## src/rtl/code_decoder_if.sv

```systemverilog
// Handshake bundle between the code encoder stage and the decoder stage.
// slave = decoder side, master = upstream/downstream driver side.
interface code_decoder_if;
  logic [6:0] code_in;
  logic       in_valid;
  logic       in_ready;
  logic [2:0] value_out;
  logic       code_err;
  logic       out_valid;
  logic       out_ready;

  modport slave (
    input  code_in, in_valid, out_ready,
    output in_ready, value_out, code_err, out_valid
  );

  modport master (
    output code_in, in_valid, out_ready,
    input  in_ready, value_out, code_err, out_valid
  );
endinterface

```

## src/rtl/code_decoder_stage.sv

```systemverilog
// Decodes one-hot or Gray code words into a 3-bit value, one-cycle latency,
// counts invalid words and locks after three consecutive invalid words.
module code_decoder_stage #(
  parameter bit USE_GRAY = 1'b0
) (
  input  logic                  clk,
  input  logic                  rst,
  code_decoder_if.slave         io,
  input  logic                  clear,
  output logic [7:0]            err_cnt,
  output logic                  locked
);

  typedef enum logic {RUN, LOCKED} state_e;

  state_e     state_q, state_d;
  logic       ov_q, ov_d;
  logic [2:0] val_q, val_d;
  logic       err_q, err_d;
  logic [7:0] cnt_q, cnt_d;
  logic [1:0] con_q, con_d;

  logic [2:0] dec_val;
  logic       dec_err;
  logic       accept;

  always_comb begin
    dec_val = 3'd0;
    dec_err = 1'b0;
    if (USE_GRAY) begin
      if (|io.code_in[6:3]) begin
        dec_err = 1'b1;
      end else begin
        dec_val[2] = io.code_in[2];
        dec_val[1] = io.code_in[2] ^ io.code_in[1];
        dec_val[0] = io.code_in[2] ^ io.code_in[1]
                   ^ io.code_in[0];
      end
    end else begin
      case (io.code_in)
        7'h00:   dec_val = 3'd0;
        7'h01:   dec_val = 3'd1;
        7'h02:   dec_val = 3'd2;
        7'h04:   dec_val = 3'd3;
        7'h08:   dec_val = 3'd4;
        7'h10:   dec_val = 3'd5;
        7'h20:   dec_val = 3'd6;
        7'h40:   dec_val = 3'd7;
        default: dec_err = 1'b1;
      endcase
    end
  end

  // Ready is held low during reset so nothing is taken in that cycle.
  assign io.in_ready = !rst && (state_q == RUN)
                     && (!ov_q || io.out_ready);
  assign accept = io.in_valid && io.in_ready;

  always_comb begin
    state_d = state_q;
    ov_d    = ov_q;
    val_d   = val_q;
    err_d   = err_q;
    cnt_d   = cnt_q;
    con_d   = con_q;

    if (accept) begin
      ov_d  = 1'b1;
      val_d = dec_val;
      err_d = dec_err;
    end else if (io.out_ready) begin
      ov_d = 1'b0;
    end

    if (clear) begin
      cnt_d   = 8'd0;
      con_d   = 2'd0;
      state_d = RUN;
    end else if (accept) begin
      if (dec_err) begin
        if (cnt_q != 8'hff) cnt_d = cnt_q + 8'd1;
        con_d = con_q + 2'd1;
        if (con_q == 2'd2) state_d = LOCKED;
      end else begin
        con_d = 2'd0;
      end
    end
  end

  always_ff @(posedge clk) begin
    if (rst) begin
      state_q <= RUN;
      ov_q    <= 1'b0;
      val_q   <= 3'd0;
      err_q   <= 1'b0;
      cnt_q   <= 8'd0;
      con_q   <= 2'd0;
    end else begin
      state_q <= state_d;
      ov_q    <= ov_d;
      val_q   <= val_d;
      err_q   <= err_d;
      cnt_q   <= cnt_d;
      con_q   <= con_d;
    end
  end

  assign io.out_valid = ov_q;
  assign io.value_out = val_q;
  assign io.code_err  = err_q;
  assign err_cnt      = cnt_q;
  assign locked       = (state_q == LOCKED);

endmodule

```

## src/flat_wrapper.sv

```systemverilog
// flat-port wrapper written by rule: the top's interface ports become plain ports
module code_decoder_stage_flat 
#(
  parameter bit USE_GRAY = 1'b0
)
  (clk, rst, clear, err_cnt, locked, io_code_in, io_in_valid, io_out_ready, io_in_ready, io_value_out, io_code_err, io_out_valid);
  code_decoder_if io_i ();
  input  logic clk;
  input  logic rst;
  input  logic clear;
  output logic [7:0] err_cnt;
  output logic locked;
  input wire logic [$bits(io_i.code_in)-1:0] io_code_in;
  input wire logic [$bits(io_i.in_valid)-1:0] io_in_valid;
  input wire logic [$bits(io_i.out_ready)-1:0] io_out_ready;
  output wire logic [$bits(io_i.in_ready)-1:0] io_in_ready;
  output wire logic [$bits(io_i.value_out)-1:0] io_value_out;
  output wire logic [$bits(io_i.code_err)-1:0] io_code_err;
  output wire logic [$bits(io_i.out_valid)-1:0] io_out_valid;
  assign io_i.code_in = io_code_in;
  assign io_i.in_valid = io_in_valid;
  assign io_i.out_ready = io_out_ready;
  assign io_in_ready = io_i.in_ready;
  assign io_value_out = io_i.value_out;
  assign io_code_err = io_i.code_err;
  assign io_out_valid = io_i.out_valid;
  code_decoder_stage #(.USE_GRAY(USE_GRAY)) u_core (.clk(clk), .rst(rst), .io(io_i), .clear(clear), .err_cnt(err_cnt), .locked(locked));
endmodule
```

## config.mk

```make
export PLATFORM = ihp-sg13g2
export DESIGN_NAME = code_decoder_stage_flat
export DESIGN_NICKNAME = d
export VERILOG_FILES = /design/src/rtl/code_decoder_if.sv /design/src/rtl/code_decoder_stage.sv /design/src/flat_wrapper.sv
export SDC_FILE = /design/constraint.sdc
export NUM_CORES = 1
export LEC_CHECK = 0
export ABC_CLOCK_PERIOD_IN_PS = 1100
export BUFFER_PORTS_ARGS = -buffer_cell sg13g2_buf_4
export CAP_MARGIN = 10
export CORE_AREA = 20 20 83 86
export DETAILED_ROUTE_END_ITERATION = 7
export DIE_AREA = 0 0 103 106
export HOLD_SLACK_MARGIN = 0.12
export PLACE_DENSITY = 0.71
export SETUP_SLACK_MARGIN = 0.1
export SLEW_MARGIN = 0
export SYNTH_ARGS = -nofsm -noshare
export SYNTH_HDL_FRONTEND = slang
export SYNTH_SLANG_ARGS = --single-unit
```

## constraint.sdc

```tcl
create_clock -name clk -period 1.1 [get_ports clk]
set_input_delay 0.055 -clock clk [delete_from_list [all_inputs] [get_ports clk]]
set_output_delay 0.055 -clock clk [all_outputs]
set_load 0.01 [all_outputs]
```

## ihp-sg13g2_excerpts/config.mk

```make
# From ihp-sg13g2/config.mk (excerpt)
# A value set with ?= is a default, which the design's own settings replace.
export DONT_USE_CELLS += \
sg13g2_lgcp_1 \
sg13g2_sighold \
sg13g2_slgcp_1 \
sg13g2_dfrbp_2
export IO_PLACER_V ?= Metal2
export IO_PLACER_H ?= Metal3
export CORE_MARGIN ?= 17.5
export PLACE_DENSITY ?= 0.65
export MIN_ROUTING_LAYER    ?= Metal2
export MAX_ROUTING_LAYER    ?= Metal5
```

## ihp-sg13g2_excerpts/tech.lef

```lef
# From ihp-sg13g2/lef/sg13g2_tech.lef (excerpt)
LAYER Metal1
  TYPE ROUTING ;
  DIRECTION HORIZONTAL ;
  PITCH 0.42 ;
  WIDTH 0.16 ;
END Metal1
LAYER Metal2
  TYPE ROUTING ;
  DIRECTION VERTICAL ;
  PITCH 0.48 ;
  WIDTH 0.20 ;
END Metal2
LAYER Metal3
  TYPE ROUTING ;
  DIRECTION HORIZONTAL ;
  PITCH 0.42 ;
  WIDTH 0.20 ;
END Metal3
LAYER Metal4
  TYPE ROUTING ;
  DIRECTION VERTICAL ;
  PITCH 0.48 ;
  WIDTH 0.20 ;
END Metal4
LAYER Metal5
  TYPE ROUTING ;
  DIRECTION HORIZONTAL ;
  PITCH 0.42 ;
  WIDTH 0.20 ;
END Metal5
# From ihp-sg13g2/lef/sg13g2_stdcell.lef (excerpt)
SITE CoreSite
  CLASS CORE ;
  SIZE 0.48 BY 3.78 ;
END CoreSite
```

## ihp-sg13g2_excerpts/setRC.tcl

```tcl
# From ihp-sg13g2/setRC.tcl (excerpt)
# Resistance in kohm and capacitance in pF, per um of wire. Final timing uses extracted values instead.
set_layer_rc -layer Metal2 -resistance 2.53519E-03 -capacitance 1.69121E-04
set_layer_rc -layer Metal3 -resistance 1.54329E-03 -capacitance 1.82832E-04
set_layer_rc -layer Metal4 -resistance 6.31424E-04 -capacitance 1.66454E-04
set_layer_rc -layer Metal5 -resistance 6.84051E-04 -capacitance 8.57431E-05
set_wire_rc -signal -resistance 2.07259E-03 -capacitance 1.73072E-04
set_wire_rc -clock -resistance 2.48603E-03 -capacitance 1.44812E-04
```

## ihp-sg13g2_excerpts/cells.lib

```liberty
/* Excerpt of the cell library that the flow read, with its values unchanged. It holds, for a
   selection of cell families, the type with the most total area after synthesis (run 1). It also
   covers part of the worst setup path after synthesis (run 1). Some of that path's arcs have their
   delay table, with only the index points near the path's slews and loads. Where several tables fit
   an arc's edges, the slowest sets its delay; tables that set no delay on this path are left out.
   Further tables are examples, with their first few index points only. Other cells, attributes and
   tables are omitted. */
/* ihp-sg13g2/lib/sg13g2_stdcell_typ_1p20V_25C.lib */
library (sg13g2_stdcell_typ_1p20V_25C) {
  delay_model : table_lookup;
  capacitive_load_unit (1,pf);
  leakage_power_unit : "1pW";
  time_unit : "1ns";
  voltage_unit : "1V";
  nom_temperature : 25;
  nom_voltage : 1.2;
  operating_conditions (sg13g2_stdcell_typ_1p20V_25C) {
    process : 1;
    temperature : 25;
    voltage : 1.2;
  }
  power_lut_template (POWER_7x7ds1) {
    variable_1 : input_transition_time;
    variable_2 : total_output_net_capacitance;
  }
  lu_table_template (TIMING_DELAY_7x7ds1) {
    variable_1 : input_net_transition;
    variable_2 : total_output_net_capacitance;
  }
  power_lut_template (passive_POWER_7x1ds1) {
    variable_1 : input_transition_time;
  }
  cell (sg13g2_and4_1) {
    area : 14.5152;
    pin (X) {
      direction : "output";
      function : "(A*B*C*D)";
      timing () {
        related_pin : "C";
        timing_sense : positive_unate;
        timing_type : combinational;
        cell_rise (TIMING_DELAY_7x7ds1) {
          index_1 ("0.0186, 0.0966");
          index_2 ("0.001, 0.0234");
          values ( \
            "0.135677, 0.218892", \
            "0.163985, 0.247489" \
          );
        }
      }
    }
    pin (A) {
      direction : "input";
      capacitance : 0.00236977;
      rise_capacitance : 0.0023564;
      fall_capacitance : 0.00238314;
    }
    pin (B) {
      direction : "input";
      capacitance : 0.00249579;
      rise_capacitance : 0.00253026;
      fall_capacitance : 0.00246131;
    }
    pin (C) {
      direction : "input";
      capacitance : 0.00249119;
      rise_capacitance : 0.00253497;
      fall_capacitance : 0.00244741;
    }
    pin (D) {
      direction : "input";
      capacitance : 0.00249915;
      rise_capacitance : 0.00255237;
      fall_capacitance : 0.00244592;
    }
  }
  cell (sg13g2_buf_8) {
    area : 23.5872;
    pin (X) {
      direction : "output";
      function : "A";
      timing () {
        related_pin : "A";
        timing_sense : positive_unate;
        timing_type : combinational;
        cell_rise (TIMING_DELAY_7x7ds1) {
          index_1 ("0.0186, 0.0966");
          index_2 ("0.001, 0.1872");
          values ( \
            "0.0558704, 0.128711", \
            "0.0936785, 0.167695" \
          );
        }
      }
    }
    pin (A) {
      direction : "input";
      capacitance : 0.00856578;
      rise_capacitance : 0.00870885;
      fall_capacitance : 0.00842272;
    }
  }
  cell (sg13g2_dfrbpq_1) {
    area : 48.9888;
    cell_leakage_power : 510.516;
    pin (Q) {
      direction : "output";
      function : "IQ";
      timing () {
        related_pin : "CLK";
        timing_sense : non_unate;
        timing_type : rising_edge;
        cell_fall (TIMING_DELAY_7x7ds1) {
          index_1 ("0.0186, 0.0966");
          index_2 ("0.001, 0.0234");
          values ( \
            "0.154285, 0.209118", \
            "0.191894, 0.246853" \
          );
        }
      }
    }
    pin (CLK) {
      direction : "input";
      capacitance : 0.00276968;
      rise_capacitance : 0.00296935;
      fall_capacitance : 0.00253673;
      internal_power () {
        rise_power (passive_POWER_7x1ds1) {
          index_1 ("0.0186, 0.0966, 0.174");
          values ( \
            "0.0110468, 0.0106605, 0.0106869" \
          );
        }
      }
    }
    pin (D) {
      direction : "input";
      capacitance : 0.00141962;
      rise_capacitance : 0.00140953;
      fall_capacitance : 0.00142972;
    }
    pin (RESET_B) {
      direction : "input";
      capacitance : 0.00508666;
      rise_capacitance : 0.00509659;
      fall_capacitance : 0.00507838;
    }
    ff (IQ,IQN) {
      clear : "RESET_B'";
      clocked_on : "CLK";
      next_state : "D";
    }
  }
  cell (sg13g2_mux2_1) {
    area : 18.144;
    cell_leakage_power : 246.339;
    pin (X) {
      direction : "output";
      function : "(!S*A0)+(S*A1)";
      timing () {
        related_pin : "S";
        timing_sense : negative_unate;
        timing_type : combinational;
        when : "(A0 * !A1)";
        cell_fall (TIMING_DELAY_7x7ds1) {
          index_1 ("0.0186, 0.0966, 0.174");
          index_2 ("0.001, 0.0234");
          values ( \
            "0.138607, 0.204684", \
            "0.171992, 0.237997", \
            "0.193266, 0.259153" \
          );
        }
      }
    }
    pin (A0) {
      direction : "input";
      capacitance : 0.00278055;
      rise_capacitance : 0.00282301;
      fall_capacitance : 0.00273808;
    }
    pin (A1) {
      direction : "input";
      capacitance : 0.00288461;
      rise_capacitance : 0.0029269;
      fall_capacitance : 0.00284232;
    }
    pin (S) {
      direction : "input";
      capacitance : 0.00505031;
      rise_capacitance : 0.00509659;
      fall_capacitance : 0.00500403;
    }
  }
  cell (sg13g2_nand3b_1) {
    area : 12.7008;
    cell_leakage_power : 134.524;
    pin (Y) {
      direction : "output";
      function : "!(!A_N*B*C)";
    }
    pin (A_N) {
      direction : "input";
      capacitance : 0.00222256;
      rise_capacitance : 0.00225252;
      fall_capacitance : 0.00219259;
    }
    pin (B) {
      direction : "input";
      capacitance : 0.00297309;
      rise_capacitance : 0.00307879;
      fall_capacitance : 0.00286738;
    }
    pin (C) {
      direction : "input";
      capacitance : 0.00298984;
      rise_capacitance : 0.00311115;
      fall_capacitance : 0.00286853;
    }
  }
  cell (sg13g2_nor2_1) {
    area : 7.2576;
    cell_leakage_power : 82.9235;
    pin (Y) {
      direction : "output";
      function : "!(A+B)";
    }
    pin (A) {
      direction : "input";
      capacitance : 0.00304068;
      rise_capacitance : 0.00301218;
      fall_capacitance : 0.00306918;
    }
    pin (B) {
      direction : "input";
      capacitance : 0.00291906;
      rise_capacitance : 0.00299277;
      fall_capacitance : 0.00284534;
    }
  }
  cell (sg13g2_nor2_2) {
    area : 10.8864;
    pin (Y) {
      direction : "output";
      function : "!(A+B)";
      timing () {
        related_pin : "A";
        timing_sense : negative_unate;
        timing_type : combinational;
        cell_rise (TIMING_DELAY_7x7ds1) {
          index_1 ("0.0186, 0.0966, 0.174");
          index_2 ("0.001, 0.0234, 0.039");
          values ( \
            "0.0393946, 0.106203, 0.15156", \
            "0.0627281, 0.136898, 0.183051", \
            "0.0745904, 0.16073, 0.209575" \
          );
        }
      }
    }
    pin (A) {
      direction : "input";
      capacitance : 0.00580332;
      rise_capacitance : 0.0057576;
      fall_capacitance : 0.00584904;
    }
    pin (B) {
      direction : "input";
      capacitance : 0.00560432;
      rise_capacitance : 0.00575112;
      fall_capacitance : 0.00545751;
    }
  }
  cell (sg13g2_o21ai_1) {
    area : 9.072;
    cell_leakage_power : 126.64;
    pin (Y) {
      direction : "output";
      function : "!((A1+A2)*B1)";
      internal_power () {
        related_pin : "B1";
        rise_power (POWER_7x7ds1) {
          index_1 ("0.0186, 0.0966");
          index_2 ("0.001, 0.0234");
          values ( \
            "0.00172614, 0.00224959", \
            "0.00156982, 0.00200902" \
          );
        }
      }
    }
    pin (A1) {
      direction : "input";
      capacitance : 0.00337155;
      rise_capacitance : 0.00346418;
      fall_capacitance : 0.00327892;
    }
    pin (A2) {
      direction : "input";
      capacitance : 0.0033406;
      rise_capacitance : 0.00352754;
      fall_capacitance : 0.00315366;
    }
    pin (B1) {
      direction : "input";
      capacitance : 0.00320963;
      rise_capacitance : 0.00329962;
      fall_capacitance : 0.00311964;
    }
  }
}
```

---- Use of the excerpt's cells after synthesis (run 1) ----
cells by type
  library cell      number  area of all instances (um^2)
  dfrbpq_1          16      783.8
  o21ai_1           11      99.8
  mux2_1            5       90.7
  nand3b_1          7       88.9
  nor2_1            12      87.1
  and4_1            4       58.1
  buf_8             2       47.2
  nor2_2            1       10.9
  other types (23)  55      553.4
  all cells         113     1819.8

---- Worst setup path after synthesis (run 1), arc by arc ----
No wires, ideal clock.
launch
  kind .................................... flip-flop to flip-flop
  clock arrival at the launching flip-flop .. 0.0000 ns
arc by arc
  library cell  arc       transitions   input slew (ns)  fanout  load capacitance (pF)  arc delay (ns)
  dfrbpq_1      CLK to Q  rise to fall  0.0000           3       0.0186                 0.1883
  nor2_2        A to Y    fall to rise  0.0649           1       0.0026                 0.0584
  and2_2        B to X    rise to rise  0.0337           1       0.0087                 0.1060
  buf_8         A to X    rise to rise  0.0374           5       0.0218                 0.0732
  and4_1        B to X    rise to rise  0.0253           1       0.0087                 0.1588
  buf_8         A to X    rise to rise  0.0608           9       0.0263                 0.0863
  and4_1        C to X    rise to rise  0.0285           1       0.0051                 0.1545
  mux2_1        S to X    rise to fall  0.0480           1       0.0014                 0.1525
end of the path
  data arrival time ....................... 0.9779 ns
  required time ........................... 0.9782 ns
  setup slack ............................. 0.0003 ns

==> results by group, run 1 <==
Outcome
  – Outcome: completed

Placement
  – Placer congestion estimate: approximately 0.51
  – Port Buffers: 26
  – Hpwl dp: 2.80 mm
  – Pre-CTS setup slack: 0.0529 ns

Worst setup path
  – CP Capture Type: flop
  – Crit path kind: flop to flop
  – Worst Path Required: 1.16 ns
  – CP arrival: about 1.1 ns
  – Critical Path Fanout Max: 6
  – Critical path launch point: u_core.io.out_valid$_SDFFE_PP0P_
  – Critical path startpoint category: flop
  – R2R setup slack: 0.06 ns
  – Reg2reg end: u_core.err_cnt[7]$_SDFFE_PP0P_
  – R2R cell count: 7
  – Reg2reg start: u_core.io.out_valid$_SDFFE_PP0P_

Logic synthesis
  – Number of library cell types mapped by synthesis: 31
  – Area share of xor/xnor cells in the synthesized design: 0.0239
  – Syn Inst Count: about 110
  – Post-Syn Area: ~1800 sq um
  – Syn Area/Cell: about 16 sq um
  – Sequential fraction of the synthesis area: 0.431
  – Post-synthesis simple-gate area fraction: 0.342
  – Synthesis-stage register bit count: 16
  – Yosys warnings: 1
  – Compound-Gate Fraction of Synth Area: 0.106
  – Largest family of logic cells by synthesized area: simple AND/OR/NAND/NOR gates
  – Mux contribution to synthesized area: 0.0499

Routing
  – DR iter-0 viols: 38
  – Total length of routed Metal3 wires: between 1.5 and 2 mm
  – Drt first pass iters: 4
  – Vias per cell: 5.43
  – Final ANT Viol Nets: 0
  – Vias: roughly 1000
  – WL Metal2: between 1.5 and 2 mm
  – Metal4 WL: about 120 microns
  – Total Wirelength: 3.70 mm
  – WL/cell: slightly above 20 microns
  – Drt drc: 0

Timing
  – Slew HR: 0.919
  – Setup violations, final: 0
  – Final Max Slew Viols: 0
  – Final worst-path cycle share: 0.945
  – Final hold vios: 0
  – Setup TNS: 0 ns
  – Clk_skew: between 0.003 and 0.004 ns
  – Minimum clock period: about 1.0 ns
  – Worst hold slack: 0.119 ns
  – RSZ-0062 raised after global routing: yes
  – Peak Freq: slightly below 1000 MHz
  – Pins over their fanout limit: 0
  – Setup WS post-layout: slightly above 0.06 ns
  – Worst slew pin tran: 0.203 ns

Cells and area
  – Nets: 197
  – Register area: approximately 790 sq um
  – Layout cell share with drive strength beyond 1: 0.266
  – Most common cell after layout, fill and taps aside: buf_4
  – Area taken by multi-input logic gates: between 900 and 1000 sq um
  – Most frequent cells in the layout: buf_4 (26), buf_1 (19), tiehi (16), nor2_1 (12)
  – Area Growth Syn to Fin: 42.6%
  – Post-layout util: 0.688
  – ANT cells: 0
  – Fill cells: around 190

Floorplan
  – Die area: 10900 sq um
  – Die H: roughly 110 microns
  – Die Width: 103 microns
  – Tap cells: 0
  – Io pins: 27
  – Initial Utilization: 0.482
  – Core area: 3770 sq um
  – Row cnt: 16

Clock network
  – Root Buffer: buf_2
  – CTS tree: done
  – H-tree depth: 2
  – Cts bufs inserted: 5
  – CTS max path bufs: 2
  – Clock slew at reported path FFs: 0.05 ns
  – CTS sink cnt: 16
  – Worst-skew pair later-pin latency: between 0.15 and 0.2 ns

Pwr
  – Max VDD drop: approximately 3.2 mV
  – Total Power: roughly 1.2 mW
  – Clock power share: 0.198
  – Lkg Pwr: 91.3 nW
  – Int Pwr: 972 uW
  – Reg power frac: 0.680
  – Switching Fraction: 0.173
  – NetSw: between 200 and 250 uW
  – Power Density: roughly 450 nW/um^2
  – Logic pwr share: 0.122

Global route
  – Vias in the first global route: 1000
  – Grt ovf: 0
  – Largest net degree at the start of global routing: 8
  – GRT Util Overall: 0.0518
  – Initial antenna violation count: 0
  – First-pass GRT wire length: just over 6 mm

Worst hold path
  – Hold path cells: 3
  – Hold Path Class: primary input to flop
  – Worst hold start: io_code_in[0]
  – Hold EP: u_core.io.value_out[1]$_SDFFE_PP0P_

Job
  – Max-capacitance violation count: 0
[cell type report]
type                            instances  share of cell area
Tie cell                               16              0.0448
Timing Repair Buffer                   54               0.248
Multi-Input combinational cell         89               0.376
Inverter                                3             0.00629
Clock buffer                            6              0.0203
Sequential cell                        16               0.306
[power groups by stage]
stage	clock [mW]	combinational [mW]	sequential, mW
4_1_cts	0.239	0.137	0.799
3_5_place_dp	0	0.120	0.811
2_1_floorplan	0	0.0662	0.813
3_3_place_gp	0	0.118	0.811
6_report	0.233	0.144	0.799
5_1_grt	0.267	0.158	0.798
[Yosys cell counts]
cell type / n / area, sq um
a21o_1: 2 / 25.4
a21oi_1: 3 / 27.2
a221oi_1: 2 / 29.0
a22oi_1: 1 / 10.8
and2_1: 6 / 54.4
and2_2: 1 / 10.9
and3_1: 3 / 38.1
and4_1: 4 / 58.1
buf_1: 1 / 7.26
buf_2: 1 / 9.07
buf_8: 2 / 47.2
dfrbpq_1: 16 / 784
inv_1: 3 / 16.3
mux2_1: 5 / 90.7
nand2_1: 6 / 43.5
nand2b_1: 3 / 27.2
nand3_1: 2 / 18.1
nand3b_1: 7 / 88.9
nand4_1: 7 / 76.2
nor2_1: 12 / 87.1
nor2_2: 1 / 10.9
nor2b_1: 3 / 27.2
nor3_1: 3 / 27.2
nor4_1: 1 / 10.9
nor4_2: 1 / 21.8
o21ai_1: 11 / 99.8
or2_1: 1 / 9.07
or3_1: 1 / 12.7
tiehi: 1 / 7.26
xnor2_1: 1 / 14.5
xor2_1: 2 / 29.0
[metal layers]
layer | vias up | share of wire | GRT usage
Metal5 | - | 0.0016 | 0
Metal4 | 2 | 0.033 | 0
Metal3 | 27 | 0.43 | 0.0790
Metal2 | 423 | 0.54 | 0.137
Metal1 | 547 | - | -
[stage by stage]
step,instance area [sq um],instances
after floorplan,1930,128
after global placement,2340,162
after detailed placement,2340,162
after CTS,2540,179
after global routing,2590,184
final,2590,184
[registers in the layout, indices dropped and copies added (netlist names)]
name	flops
u_core.err_cnt	8
u_core.locked	1
u_core.io.value_out	3
u_core.io.code_err	1
u_core.con_q	2
u_core.io.out_valid	1
[cell families (layout without fill, tap and decap cells)]
| family | after synthesis | count (layout) |
|---|---|---|
| AO/OA/AOI/OAI | 19 | 19 |
| XOR/XNOR | 3 | 3 |
| other | 1 | 16 |
| buffers and inverters | 7 | 63 |
| multiplexers | 5 | 5 |
| AND/OR/NAND/NOR | 62 | 62 |
| flip-flops | 16 | 16 |
[worst max-delay path, stage by stage (launching register included)]
cell and delay [ns]:
dfrbpq_2 0.19, nand2b_1 0.05, and2_2 0.11, and4_2 0.20, buf_1 0.10, buf_1 0.08
nand4_1 0.10, a21oi_1 0.09
[timing repair]
| action | 4_1_cts | 5_1_grt |
|---|---|---|
| hold endpoints to repair | 6 | 0 |
| pin swaps | 5 | 9 |
| gates resized for setup | 4 | 6 |
| hold buffers | 6 | 0 |
| setup endpoints to repair | 10 | 13 |
| setup buffers | 5 | 5 |
[worst max path at each step]
stage / endpoint / slack (ns)
after CTS: u_core.err_cnt[2]$_SDFFE_PP0P_ / 0.07
final: u_core.err_cnt[7]$_SDFFE_PP0P_ / 0.06
after floorplan: u_core.err_cnt[1]$_SDFFE_PP0P_ / 0.04
after detailed placement: u_core.err_cnt[4]$_SDFFE_PP0P_ / 0.05
after global routing: u_core.err_cnt[7]$_SDFFE_PP0P_ / 0.005
after global placement: u_core.err_cnt[1]$_SDFFE_PP0P_ / 0.07
No activity file was read; power rests on OpenSTA's default activity.
==> run 2: changes to the inputs <==
- ABC_AREA: default -> 1
- PLACE_DENSITY: 0.71 -> 0.69
==> run 2 against run 1 <==
Final area shrank 1.8%. Largest power group unchanged. Final cell count is 7.6% higher. Via count fell by 4.0%. Area after synthesis is 4.0% lower. First-iteration DRC count decreased by 5.3%. Worst hold slack better by 0.044 ns. Core utilization fell by 1.2 points. Worst setup slack better by 0.012 ns. Register-to-register slack is essentially flat. Clock-buffer cell count up 2.
==> results by group, run 2 <==
Floorplan
  – Die H: ~110 microns
  – Tap cells: 0
  – Die Width: roughly 100 microns
  – Initial Utilization: 0.463
  – Row cnt: 16
  – Die area: ~11000 sq um
  – Io pins: 27
  – Core area: roughly 3800 sq um

Pwr
  – Lkg Pwr: 89.8 nW
  – Power Density: between 400 and 500 nW/um^2
  – Max VDD drop: between 6 and 7 mV

Worst setup path
  – CP arrival: between 1 and 1.5 ns
  – R2R setup slack: roughly 0.073 ns
  – CP bufs+invs: 1
  – CP max-delay cell: dfrbpq_2
  – Worst Path Required: between 1 and 1.5 ns
  – Critical path's top delay family: simple AND/OR/NAND/NOR gates
  – CP dominant cell by count: nand2_2
  – Crit path kind: flop to flop
  – Crit-path cells: nand2_2 > nor2b_2 > nand2_2 > nor2b_2 > nand4_1 > buf_2 > nand2_2 > nand2_2 > a21oi_2
  – CP peak stage delay: 0.20 ns
  – Critical path startpoint category: flop
  – CP Capture Type: flop
  – Critical Path Fanout Max: 8

Global route
  – First-pass GRT wire length: about 5.9 mm
  – GRT Util Overall: 0.0511
  – Vias in the first global route: 967
  – Grt ovf: 0
  – Largest net degree at the start of global routing: 9
  – Initial antenna violation count: 0

Clock network
  – CTS sink cnt: 16
  – CTS tree: done
  – Cts bufs inserted: 5
  – Worst-skew pair later-pin latency: roughly 0.19 ns
  – CTS max path bufs: 2
  – H-tree depth: 2
  – Clock slew at reported path FFs: around 0.060 ns
  – Root Buffer: buf_2

Logic synthesis
  – Commonest cells in the netlist: nand2_1 (26), a21oi_1 (16), dfrbpq_1 (16)
  – Syn Area/Cell: approximately 14 sq um
  – Most common cell in the synthesized netlist: nand2_1
  – Top post-synthesis cells by area: dfrbpq_1 (45%), nand2_1 (11%), a21oi_1 (8.3%), nand3_1 (6.7%), nor2_1 (5.0%)
  – Number of library cell types mapped by synthesis: 21
  – Synthesis-stage register bit count: 16
  – Post-Syn Area: 1750 sq um
  – Sequential fraction of the synthesis area: 0.449
  – Yosys warnings: 1
  – Area share of the largest cell type after synthesis: 0.449
  – Leading area contributor after synthesis: dfrbpq_1
  – Syn Inst Count: 126
  – Post-synth top flop: dfrbpq_1

Routing
  – Vias per cell: 4.84
  – Final ANT Viol Nets: 0
  – DR iter-0 viols: 36
  – WL/cell: about 18 microns
  – Drt drc: 0
  – Vias: between 900 and 1000
  – Total Wirelength: ~3.6 mm
  – Drt first pass iters: 4

Timing
  – Worst hold slack: 0.163 ns
  – Final worst-path cycle share: 0.934
  – Setup TNS: 0 ns
  – Clk_skew: between 0.01 and 0.015 ns
  – Peak Freq: around 970 MHz
  – RSZ-0062 raised after global routing: yes
  – Final hold vios: 0
  – Worst slew pin tran: between 0.15 and 0.2 ns
  – Final Max Slew Viols: 0
  – Pins over their fanout limit: 0
  – Slew HR: 0.937
  – Minimum clock period: roughly 1.0 ns
  – Setup violations, final: 0

Cells and area
  – Most frequent cells in the layout: buf_4 (26), nand2_1 (21), buf_1 (21), tiehi (16)
  – Nets: 209
  – Max FFs per register: 8
  – Post-layout util: 0.675
  – Layout cell share with drive strength beyond 1: 0.328
  – Area Growth Syn to Fin: 45.8%
  – Most common cell after layout, fill and taps aside: buf_4
  – ANT cells: 0

Worst hold path
  – Hold Path Class: primary input to flop

Placement
  – Port Buffers: 26
  – Placer congestion estimate: slightly above 0.5
  – Hpwl dp: between 2 and 3 mm

Job
  – Max-capacitance violation count: 0

Outcome
  – Outcome: completed
run 2: cell count changes in the layout (fill, tap and decap cells not counted), sizes merged, moves of 4 or more:
cell,before,now
nand3b,7,1
o21ai,11,2
nand4,7,1
a21oi,3,16
and4,4,0
nand3,2,13
and2,7,0
nand2,6,29
inv,3,15
mux2,5,0
dlygate4sd3,6,2
run 2: timing repair:
item | in CTS | in global routing
hold endpoints to repair | 5 | 0
setup endpoints to repair | 12 | 14
setup buffers | 13 | 2
pin swaps | 6 | 3
hold buffers | 2 | 0
gates cloned | 0 | 0
resized for setup | 4 | 15
run 2: power by group:
group,internal [mW],switching [mW]
registers,0.800,0.00473
clock network,0.120,0.140
logic,0.0694,0.0675
run 2: worst reg2reg max path: cells and delay by family (launching register included):
family | cells | stage delay (ns)
AO/OA/AOI/OAI | 1 | 0.07
buffers and inverters | 1 | 0.14
flip-flops | 1 | 0.20
AND/OR/NAND/NOR | 7 | 0.49
run 2: metrics by stage:
stage	worst slack [ns]	area (sq um)	std cells	power, mW
6_report	0.0730	2550	198	1.20
5_1_grt	-0.00997	2550	198	1.25
4_1_cts	0.0828	2480	196	1.20
3_5_place_dp	0.0200	2280	173	0.932
3_3_place_gp	0.0667	2280	173	0.929
2_1_floorplan	0.106	1860	141	0.872
run 2: cells by family after synthesis:
logic type | after synthesis | synth area share
and+or+nand+nor | 68 | 0.335
other | 1 | 0.00415
buffers and inverters | 17 | 0.0685
DFF | 16 | 0.449
AOI/OAI and AO/OA | 18 | 0.0935
xor gates and xnor gates | 6 | 0.0498
run 2: area by class of cell:
cell class                      instances  area (sq um)
Timing Repair Buffer                   51           601
Tie cell                               16           116
Fill cell                             204          1230
Clock buffer                            8          67.1
Multi-Input combinational cell         92           887
Sequential cell                        16           789
Inverter                               15          87.1
run 2: worst paths after layout:
path | from | end | cells after the start
worst max-delay path | u_core.err_cnt[1]$_SDFFE_PP0P_ | u_core.err_cnt[3]$_SDFFE_PP0P_ | 9
worst min-delay path | io_out_ready | u_core.io.out_valid$_SDFFE_PP0P_ | 4
worst max register to register | u_core.err_cnt[1]$_SDFFE_PP0P_ | u_core.err_cnt[3]$_SDFFE_PP0P_ | 9
worst min register to register | u_core.io.value_out[1]$_SDFFE_PP0P_ | u_core.io.value_out[1]$_SDFFE_PP0P_ | 2
run 2: metal layers:
metal	routed length [microns]	track usage
Metal5	0	0
Metal3	1380	0.0714
Metal2	2200	0.143
Metal4	57	0.000460
==> run 3: changes to the inputs <==
- GPL_TIMING_DRIVEN: default -> 0
==> run 3 against run 2 <==
The run now ends with setup timing unresolved. Combinational power rose by 9%. Non-clock buffer count rose by 5. First-iteration DRC count rose by 42%. Sequential power barely moved. Clock-buffer cell count fell by 1. Final area rose by 4.0%. Power barely moved. Global-route usage rose by 0.32 points.
==> results by group, run 3 (synthesis results as in run 2) <==
Worst setup path
  – Critical path's top delay family: simple AND/OR/NAND/NOR gates
  – Critical Path Fanout Max: 2
  – CP peak stage delay: about 0.2 ns
  – Worst Path Required: about 1.2 ns
  – CP max-delay cell: dfrbpq_2
  – Crit path kind: flop to flop
  – CP bufs+invs: 4
  – CP Capture Type: flop
  – Critical path startpoint category: flop
  – CP dominant cell by count: buf_1
  – Crit-path cells: nand2_2 > nor2b_2 > nand2_2 > buf_2 > buf_1 > buf_1 > buf_1 > xnor2_1 > nand3_1 > a21oi_1
  – CP arrival: roughly 1.2 ns

Job
  – Max-capacitance violation count: 0

Routing
  – Top Layer Used: Metal4
  – Drt first pass iters: 4
  – Metal4 WL: 97 microns
  – Total Wirelength: between 4 and 5 mm
  – Final ANT Viol Nets: 0
  – Total length of routed Metal3 wires: 1.51 mm
  – WL/cell: 20.5 microns
  – Drt drc: 0
  – Vias: between 1000 and 1500
  – WL Metal2: about 2.5 mm
  – DR iter-0 viols: 51
  – Vias per cell: 5.09

Clock network
  – CTS tree: done
  – CTS max path bufs: 2
  – CTS sink cnt: 16
  – Cts bufs inserted: 5
  – Worst-skew pair later-pin latency: about 0.19 ns
  – Clock slew at reported path FFs: roughly 0.05 ns
  – H-tree depth: 2
  – Root Buffer: buf_2

Placement
  – Hpwl dp: 2.76 mm
  – Port Buffers: 26
  – DP Cell Count: 169
  – Placer congestion estimate: between 0.5 and 0.6

Timing
  – Final worst-path cycle share: 1.03
  – Peak Freq: 884 MHz
  – Final hold vios: 0
  – Setup violations, final: 1
  – Pins over their fanout limit: 0
  – Slew HR: 0.910
  – Setup WS post-layout: -0.0316 ns
  – Final Max Slew Viols: 0
  – Minimum clock period: around 1.1 ns
  – RSZ-0062 raised after global routing: yes
  – Worst slew pin tran: ~0.22 ns
  – Clk_skew: 0.00968 ns

Global route
  – Grt ovf: 0
  – GRT Util Overall: 0.0542
  – Initial antenna violation count: 0
  – First-pass GRT wire length: 6.26 mm
  – Vias in the first global route: between 1000 and 1500
  – Largest net degree at the start of global routing: 9

Cells and area
  – ANT cells: 0
  – Layout cell share with drive strength beyond 1: 0.327
  – Area Growth Syn to Fin: 51.6%
  – Nets: around 210
  – Most common cell after layout, fill and taps aside: buf_4
  – Max FFs per register: 8
  – Finished Layout Cells: approximately 200
  – Most frequent cells in the layout: buf_4 (27), buf_1 (23), nand2_1 (20), tiehi (16), a21oi_1 (14)

Pwr
  – Reg power frac: 0.670
  – Max VDD drop: slightly below 7 mV
  – Switching Fraction: 0.178
  – Clock power share: 0.206
  – Logic pwr share: 0.124
  – Int Pwr: about 990 uW
  – Total Power: between 1 and 1.5 mW
  – NetSw: between 200 and 250 uW
  – Lkg Pwr: around 88 nW
  – Power Density: around 450 nW/um^2

Floorplan
  – Die H: 106 microns
  – Die area: 10900 sq um
  – Initial Utilization: 0.463
  – Tap cells: 0
  – Row cnt: 16
  – Core area: approximately 3800 sq um
  – Die Width: 103 microns
  – Io pins: 27

Worst hold path
  – Hold Path Class: primary input to flop

Outcome
  – Failing checks: setup timing
  – Outcome: finished, violations left
==> run 3: changes by cell type in the layout (fill, tap and decap cells not counted), sizes merged <==
cell,previous run,this run
buf,57,61
==> run 3: metal layers <==
layer | vias to the layer above | track usage
Metal1 | 552 | -
Metal3 | 19 | 0.0724
Metal5 | - | 0
Metal2 | 457 | 0.158
Metal4 | 0 | 0
==> run 3: area by class of cell <==
type / instances / area, sq um
Clock buffer: 7 / 59.9
Sequential cell: 16 / 791
Multi-Input combinational cell: 92 / 876
Timing Repair Buffer: 54 / 673
Tie cell: 16 / 116
Buffer: 2 / 38.1
Inverter: 15 / 94.3
Fill cell: 188 / 1120
==> run 3: worst min-delay path, delay by kind of cell <==
kind | cells | cell delay, ns
buffers and inverters | 1 | 0.06
AND/OR/NAND/NOR | 3 | 0.17
==> run 3: metrics by stage <==
stage               setup slack (ns)  setup TNS [ns]  utilization  cell area, sq um  hold WS (ns)
floorplan                      0.106               0            -              1860         0.108
global placement              0.0321               0        0.593              2240         0.213
detailed placement            -0.176           -1.45        0.597              2250         0.216
CTS                           0.0572               0        0.674              2540         0.122
global route                  -0.116          -0.377        0.702              2650         0.124
finish                       -0.0316         -0.0316        0.702              2650         0.124
==> run 3: worst paths after layout <==
check	depth (start not counted)	from	slack, ns	endpoint
setup / recovery	10	u_core.err_cnt[1]$_SDFFE_PP0P_	-0.03	u_core.err_cnt[4]$_SDFFE_PP0P_
hold / removal	4	clear	0.12	u_core.err_cnt[1]$_SDFFE_PP0P_
setup reg to reg	10	u_core.err_cnt[1]$_SDFFE_PP0P_	-0.03	u_core.err_cnt[4]$_SDFFE_PP0P_
hold reg to reg	2	u_core.io.value_out[0]$_SDFFE_PP0P_	0.32	u_core.io.value_out[0]$_SDFFE_PP0P_
==> run 3: repair_timing <==
| item | CTS | global route |
|---|---|---|
| setup buffers | 18 | 6 |
| hold endpoints to repair | 5 | 0 |
| resized for setup | 12 | 16 |
| pin swaps | 6 | 10 |
| hold buffers | 2 | 0 |
| endpoints found under the setup margin | 11 | 13 |
==> run 3: power by group through the flow <==
| stage | Combinational (mW) | Clock (mW) | Sequential, mW |
|---|---|---|---|
| 2_1_floorplan | 0.0533 | 0 | 0.819 |
| 3_3_place_gp | 0.109 | 0 | 0.818 |
| 3_5_place_dp | 0.114 | 0 | 0.818 |
| 4_1_cts | 0.136 | 0.251 | 0.804 |
| 5_1_grt | 0.163 | 0.283 | 0.803 |
| 6_report | 0.150 | 0.248 | 0.805 |
